## config.mk

```make
export PLATFORM = asap7
export DESIGN_NAME = fir_serial_mac_2bank
export DESIGN_NICKNAME = d
export VERILOG_FILES = /design/src/rtl/fir_serial_mac_2bank.sv
export SDC_FILE = /design/constraint.sdc
export NUM_CORES = 2
export LEC_CHECK = 0
export BUFFER_PORTS_ARGS = -buffer_cell BUFx4_ASAP7_75t_R
export CAP_MARGIN = 20
export CORE_ASPECT_RATIO = 1.2
export CORE_MARGIN = 1
export CORE_UTILIZATION = 65
export CORNER = TC
export CTS_CLUSTER_DIAMETER = 25
export DETAILED_ROUTE_END_ITERATION = 6
export PLACE_DENSITY = 0.84
export SLEW_MARGIN = 20
export SYNTH_ARGS = -nofsm -noshare
export SYNTH_HDL_FRONTEND = slang
export SYNTH_SLANG_ARGS = --single-unit
```

## constraint.sdc

```tcl
# times in ps, capacitances in fF
create_clock -name clk -period 2480 [get_ports clk]
set_clock_uncertainty 5 [all_clocks]
set_input_delay 372 -clock clk [delete_from_list [all_inputs] [get_ports clk]]
set_output_delay 372 -clock clk [all_outputs]
set_load 5 [all_outputs]
```

## src/rtl/fir_serial_mac_2bank.sv

```systemverilog
// Time-multiplexed FIR filter: a single multiplier-accumulator walks all TAPS
// coefficients per sample, reading from one of two runtime-loadable banks.
module fir_serial_mac_2bank #(
  parameter int TAPS      = 51,
  parameter int DATA_W    = 16,
  parameter int COEF_W    = 16,
  parameter int ACC_W     = DATA_W + COEF_W + $clog2(TAPS),
  parameter int OUT_SHIFT = 0,
  parameter int OUT_W     = 38
) (
  input  logic                     clk,
  input  logic                     rst_n,
  input  logic                     s_valid,
  output logic                     s_ready,
  input  logic signed [DATA_W-1:0] s_data,
  input  logic                     bank_sel,
  input  logic                     coef_we,
  input  logic                     coef_bank,
  input  logic [$clog2(TAPS)-1:0]  coef_addr,
  input  logic signed [COEF_W-1:0] coef_wdata,
  output logic                     coef_err,
  output logic                     m_valid,
  output logic signed [OUT_W-1:0]  m_data,
  output logic                     sat_flag,
  output logic                     busy
);

  localparam int AW  = $clog2(TAPS);
  localparam int AW1 = AW + 1;
  localparam int PW  = DATA_W + COEF_W;
  // Working width for rounding/clipping: one guard bit over whichever is wider.
  localparam int SW  = (ACC_W + 1 > OUT_W) ? ACC_W + 1 : OUT_W + 1;

  localparam logic [AW-1:0]        LAST   = AW'(TAPS - 1);
  localparam logic [AW:0]          TAPS_L = AW1'(TAPS);
  localparam logic signed [SW-1:0] RND    =
    (OUT_SHIFT > 0) ? (SW'(1) << ((OUT_SHIFT > 0) ? OUT_SHIFT - 1 : 0)) : '0;
  localparam logic signed [SW-1:0] OMAX   = {{(SW-OUT_W+1){1'b0}}, {(OUT_W-1){1'b1}}};
  localparam logic signed [SW-1:0] OMIN   = ~OMAX;

  typedef enum logic [1:0] {IDLE, MAC, OUT} state_t;

  state_t                   state, state_nx;
  logic signed [DATA_W-1:0] dline [TAPS];
  logic signed [COEF_W-1:0] coef  [2][TAPS];
  logic [AW-1:0]            wr_ptr, rd_ptr, k;
  logic                     act_bank;
  logic signed [ACC_W-1:0]  acc;
  logic signed [DATA_W-1:0] x_rd;
  logic signed [COEF_W-1:0] h_rd;
  logic signed [PW-1:0]     prod;
  logic [OUT_W:0]           sat_res;
  logic                     accept, addr_bad, bank_locked;

  function automatic logic signed [SW-1:0] round_shift(input logic signed [ACC_W-1:0] a);
    logic signed [SW-1:0] e;
    e = SW'(a);
    round_shift = (e + RND) >>> OUT_SHIFT;
  endfunction

  // Returns {clipped, value}.
  function automatic logic [OUT_W:0] saturate(input logic signed [SW-1:0] r);
    if (r > OMAX)      saturate = {1'b1, OMAX[OUT_W-1:0]};
    else if (r < OMIN) saturate = {1'b1, OMIN[OUT_W-1:0]};
    else               saturate = {1'b0, r[OUT_W-1:0]};
  endfunction

  always_ff @(posedge clk or negedge rst_n) begin
    if (!rst_n) state <= IDLE;
    else        state <= state_nx;
  end

  always_comb begin
    state_nx = state;
    s_ready  = 1'b0;
    busy     = 1'b0;
    case (state)
      IDLE: begin
        s_ready = 1'b1;
        if (s_valid) state_nx = MAC;
      end
      MAC: begin
        busy = 1'b1;
        if (k == LAST) state_nx = OUT;
      end
      OUT: begin
        busy     = 1'b1;
        state_nx = IDLE;
      end
      default: state_nx = IDLE;
    endcase
  end

  assign accept      = s_valid & s_ready;
  assign addr_bad    = {1'b0, coef_addr} >= TAPS_L;
  assign bank_locked = busy && (coef_bank == act_bank);

  // Coefficient banks: the bank feeding the current pass is frozen while busy.
  always_ff @(posedge clk or negedge rst_n) begin
    if (!rst_n) begin
      coef_err <= 1'b0;
      for (int b = 0; b < 2; b++)
        for (int t = 0; t < TAPS; t++)
          coef[b][t] <= '0;
    end else begin
      coef_err <= coef_we & (addr_bad | bank_locked);
      if (coef_we && !addr_bad && !bank_locked)
        coef[coef_bank][coef_addr] <= coef_wdata;
    end
  end

  // MAC stage: x[n-k] walks backwards from the newest sample.
  assign x_rd = dline[rd_ptr];
  assign h_rd = coef[act_bank][k];
  assign prod = PW'(x_rd) * PW'(h_rd);

  always_ff @(posedge clk or negedge rst_n) begin
    if (!rst_n) begin
      for (int t = 0; t < TAPS; t++) dline[t] <= '0;
      wr_ptr   <= '0;
      rd_ptr   <= '0;
      k        <= '0;
      act_bank <= 1'b0;
      acc      <= '0;
    end else begin
      case (state)
        IDLE: if (accept) begin
          dline[wr_ptr] <= s_data;
          rd_ptr        <= wr_ptr;
          act_bank      <= bank_sel;
          acc           <= '0;
          k             <= '0;
        end
        MAC: begin
          acc    <= acc + ACC_W'(prod);
          k      <= (k == LAST) ? '0 : k + 1'b1;
          rd_ptr <= (rd_ptr == '0) ? LAST : rd_ptr - 1'b1;
          if (k == LAST) wr_ptr <= (wr_ptr == LAST) ? '0 : wr_ptr + 1'b1;
        end
        default: ;
      endcase
    end
  end

  // Output stage: round half up, shift, clip to OUT_W.
  assign sat_res = saturate(round_shift(acc));

  always_ff @(posedge clk or negedge rst_n) begin
    if (!rst_n) begin
      m_valid  <= 1'b0;
      m_data   <= '0;
      sat_flag <= 1'b0;
    end else begin
      m_valid <= (state == OUT);
      if (state == OUT) begin
        m_data   <= sat_res[OUT_W-1:0];
        sat_flag <= sat_res[OUT_W];
      end
    end
  end

endmodule

```

# Yosys cells after proc, flatten, opt, wreduce, memory -nomap -nowiden
# Cells that the tools add are included.
classes:
  n_addsub: 4
  multipliers: 1
  div: 0
  magnitude_cmp: 12
  eq_ne: 8
  shifts: 0
  n_mux: 33
  bitwise_logic: 9
  reduce_logical: 16
ops:
  columns: ["operator", "n"]
  rows:
  - ["2-to-1 mux 816 bit", 4]
  - ["bitwise mux 1632 bit", 1]
  - ["bitwise mux 816 bit", 1]
  - ["demux 816 bit (select 1 bit)", 1]
  - ["binary-select mux 16 bit (select 6 bit)", 2]
  - ["demux 16 bit (select 6 bit)", 2]
  - ["2-to-1 mux 16 bit", 6]
  - ["2-to-1 mux 39 bit", 2]
  - ["case mux 38 bit (2 select lines)", 1]
  - ["adder 38 x 32 -> 38 bit", 1]
  - ["greater-than comparator 38 bit, second input constant", 1]
  - ["less-than comparator 38 bit, second input constant", 1]
  - ["2-to-1 mux 38 bit", 1]
  - ["multiplier 16 x 16 -> 32 bit", 1]
  - ["2-to-1 mux 6 bit", 5]
  - [">= comparator 7 bit, second input constant", 4]
  - ["inverter 6 -> 7 bit", 4]
  - ["case mux 6 bit (2 select lines)", 2]
  - ["less-than comparator 7 x 1 -> 1 bit, second input constant", 2]
  - ["adder 6 x 1 -> 6 bit, second input constant", 2]
  - ["== test 6 bit, second input constant", 2]
  - ["AND reduction 2 bit", 4]
  - [">= comparator 6 bit, second input constant", 1]
  - ["logical AND 1 bit", 6]
  - ["other kinds (18)", 26]
totals:
  register_bits: 2548
  latch_bits: 0
  ram_bits: 0
  romBits: 0
  out_inout_bits: 43
  word_cells: 246
  memories: 0

# Logic depth before layout (Yosys ltp)
logic_depth:
  word_depth: 10
  ltp_mapped: 42
  mapped_depth_nobuf: 34

# Worst setup path before layout
# Ideal clock, no wire load.
synth_path:
  kind: "register to register"
  start: "reg act_bank"
  end: "reg acc[35]"
  arrival_ps: 1412.5
  required_time_ps: 2447.8
  path_slack_ps: 1035.3
  stages_incl_launch_ff: 37
  period_less_slack_ps: 1444.7
  path_cell_list: "DFFASRHQNx1 > BUFx6f > BUFx6f > BUFx3 > BUFx3 > BUFx2 > BUFx2 > BUFx3 > BUFx2 > BUFx2 > BUFx2 > OA211x2 > OR3x1 > AO33x2 > OA33x2 > OA21x2 > BUFx2 > AND3x1 > INVx1 > AND3x1 > AO21x1 > FAx1 > FAx1 > FAx1 > INVx1 > FAx1 > XOR2x2 > NAND2x1 > OAI21x1 > INVx1 > MAJx2 > MAJx2 > INVx1 > AO221x1 > AO21x1 > XOR2x2 > OAI22x1"
synth_via:
  elab_chain_cells: 10
synth_rtl:
  columns: ["element", "line", "source"]
  rows:
  - ["start: declaration", "47", "logic act_bank;"]
  - ["start signal: assignment", "130", "act_bank <= bank_sel;"]
  - ["inverter 1 -> 2 bit (implied by the code)", "114", "assign h_rd = coef[act_bank][k];"]
  - ["2-to-1 mux 816 bit (implied by the code) (3 in series)", "114", null]
  - ["binary-select mux 16 bit (select 6 bit)", "114", null]
  - ["2-to-1 mux 16 bit (implied by the code) (2 in series)", "114", null]
  - ["multiplier 16 x 16 -> 32 bit", "115", "assign prod = PW'(x_rd) * PW'(h_rd);"]
  - ["adder 38 x 32 -> 38 bit", "135", "acc <= acc + ACC_W'(prod);"]
  - ["case mux 38 bit (2 select lines)", "126", "case (state)"]
  - ["end signal: assignment", "135", null]
  - ["end: declaration", "48", "logic signed [ACC_W-1:0] acc;"]
# Every way passes these cells. The select of a mux whose other input is x is not followed.
# A chain may end at the register's enable or synchronous reset.

# Final worst setup path
# Same ends and word-level chain as after synthesis.

==> summary.txt <==
Setup path
  • Critical Path AT: 1749 ps
  • Worst Setup End Kind: flip-flop
  • Buf+Inv Stages, Crit Path: 7
  • CP Max Fanout: 120
  • WS Path Type: reg -> reg
  • Worst setup SP type: flip-flop
  • Crit-path max cell delay: 167 ps
  • CP max-delay cell: FAx1
  • R2R setup slack: 820 ps
  • Critical Path RT: 2569 ps
  • CP delay by family, top: adder cells

Global route
  • Global-route wire length before repair: 73700 µm
  • All-layer global routing usage: 0.167
  • Number of global-route vias before repair: 127000
  • Largest net degree at the start of global routing: 173
  • Total gr overflow: 0

Clock tree
  • Hold buffers post-CTS: 0
  • Total CTS buffers: 141
  • CTS clk-pin slew, worst paths: 17 ps
  • Clk root buf: BUFx16f
  • PostCTS Resize Cnt: 0
  • Setup Fix Bufs, Post-CTS: 0
  • Worst-Skew Late Latency: 134 ps
  • CTS H-tree depth: 4
  • CTS sink count: 2547
  • CTS tree: done
  • Clock Path Buffers: 4

Timing
  • Relative slew slack: -0.114
  • Final setup vio count: 0
  • RSZ-0062 raised after global routing: no
  • Worst Tran Pin Value: 356 ps
  • Min Hold Slack: 52.2 ps
  • Final Slew Violations: 44
  • Fin Setup TNS: 0 ps
  • Final Cycle Share: 0.669
  • FMAX: 602 MHz
  • Hold Vio Cnt, Final: 0
  • Period minus WS final: 1660 ps

Logic synthesis
  • Asr flop ratio synth: 1.00
  • Mapped cell area: 2100 µm²
  • Netlist cell types: 52
  • Syn avg cell area: 0.139 µm²
  • Ys flop type: DFFASRHQNx1
  • Post-synthesis sequential area ratio: 0.460
  • Flops & latches, synth: 2547
  • Yosys warnings: 1
  • Synth Instances: 15100

Drt
  • Vias/cell: 8.16
  • DR WL/cell: 2.79 µm
  • Routed vias: 144000
  • Drt drc: 0
  • Final ANT Viol Nets: 0
  • DRT iter0 DRCs: 4667
  • DR pass1 iterations: 6
  • Total routed wirelength: 49000 µm

Final layout
  • Fill count: 15900
  • Layout Utilization: 0.696
  • Share of post-route cells with drive strength above 1: 0.163
  • Register Area: 966 µm²
  • Final net count: 17100
  • Area grow syn2layout: 6.79%
  • # diodes: 0
  • Area taken by multi-input logic gates: 974 µm²

Placed design
  • HPWL after DPL: 30200 µm
  • Routability cong.: 0.605
  • Port Buffers: 85

Die
  • Die span in x: 53.9 µm
  • Core Area: 3220 µm²
  • Die height: 64.3 µm
  • I/O pin cnt: 87
  • Row Count: 230
  • Initial Util: 0.652
  • Die area: 3460 µm²

Hold path
  • Worst min-delay path class: reg -> reg

Outcome
  • Failing checks: slew limit
  • Status: complete, but fails checks

Flow run
  • Max-cap viol count: 0
## layer usage
layer	global-route usage	wire [µm]	vias to the layer above
M7	0.000397	24	-
M1	-	-	49700
M6	0.0000710	28	8
M3	0.363	25600	13200
M5	0.0372	1700	33
M4	0.0366	8120	862
M2	0.383	13600	79800
## synthesized netlist by cell type (6+ instances only)
library cell	n	area, µm²
OA21x2	314	32.0
DFFASRHQNx1	2547	966
AND2x2	458	40.1
AND3x1	215	18.8
FAx1	290	59.2
BUFx2	1215	88.6
OA33x2	16	2.33
BUFx6f	21	3.06
NAND2x1	1024	89.6
AO211x2	14	3.27
XNOR2x2	82	13.2
OAI21x1	231	26.9
OR3x1	302	26.4
BUFx4f	8	0.933
AO33x2	22	3.21
OA221x2	17	3.97
OR4x1	33	3.37
AOI21x1	43	5.02
AND4x1	35	3.57
AOI22x1	10	1.46
BUFx3	93	8.14
AO22x1	12	1.57
AOI211x1	6	1.05
OR2x2	262	22.9
AO21x1	2837	248
OA211x2	826	96.3
OAI22x1	35	5.10
AO32x1	39	4.55
INVx1	1301	56.9
AO221x1	105	15.3
NOR2x1	2510	220
MAJx2	49	6.43
OA22x2	8	1.17
XOR2x2	83	13.3
## path summary, 6_finish.rpt
path	cells past startpoint	startpoint	end
worst max-delay path	31	act_bank$_DFFE_PN0P_	acc[35]$_DFFE_PN0P_
worst min-delay path	1	acc[6]$_DFFE_PN0P_	acc[6]$_DFFE_PN0P_
worst max register to register	31	act_bank$_DFFE_PN0P_	acc[35]$_DFFE_PN0P_
worst min register to register	1	acc[6]$_DFFE_PN0P_	acc[6]$_DFFE_PN0P_
max in group asynchronous	7	rst_n	coef[1256]$_DFFE_PN0P_
min in group asynchronous	1	rst_n	m_valid$_DFF_PN0_
## flip-flops by register name, indices dropped and copies added (netlist names)
signal    cells
state         2
k             6
wr_ptr        6
dline       816
coef_err      1
coef       1632
act_bank      1
rd_ptr        6
m_data       38
acc          38
m_valid       1
## per-stage QoR
step	instance area, µm²	setup WS (ps)	std cells
after floorplan	2210	1035	17700
after global placement	2160	803	17300
after detailed placement	2160	791	17300
after CTS	2240	771	17600
after global routing	2240	773	17600
final	2240	820	17600
## cell type report
type / instances / share of cell area
Multi-Input combinational cell: 9916 / 0.435
Sequential cell: 2547 / 0.431
Tie cell: 2548 / 0.0497
Clock buffer: 212 / 0.0320
Inverter: 1307 / 0.0257
Timing Repair Buffer: 341 / 0.0169
Tap cell: 692 / 0.00900
Clock inverter: 29 / 0.00135
## layout by cell type, fill, tap and decap left out, types with 49 or more instances in the layout
master          n
AO221x1       105
OAI21x1       231
BUFx3         207
INVx1        1298
AO21x1       2837
XOR2x2         83
XNOR2x2        82
AND3x1        215
NAND2x1      1024
OR2x2         262
BUFx24        136
TIEHIx1      2547
NOR2x1       2510
FAx1          290
OR3x1         302
DFFASRHQNx1  2547
AND2x2        458
BUFx4          84
OA21x2        314
OA211x2       826
MAJx2          49
## kinds of logic (layout without fill, tap and decap cells)
group | Yosys count | count (layout) | share of synthesized area
compound gates | 4547 | 4547 | 0.216
flops | 2547 | 2547 | 0.460
buf+inv | 2649 | 1889 | 0.0759
fa+ha+maj | 339 | 339 | 0.0313
simple gates | 4861 | 4861 | 0.204
other cells | 2 | 2548 | 0.0000417
xor+xnor | 169 | 169 | 0.0129
Power is left out: the tool's default activity adds up to more than one toggle a clock period on the data nets, which glitch-free logic cannot reach.
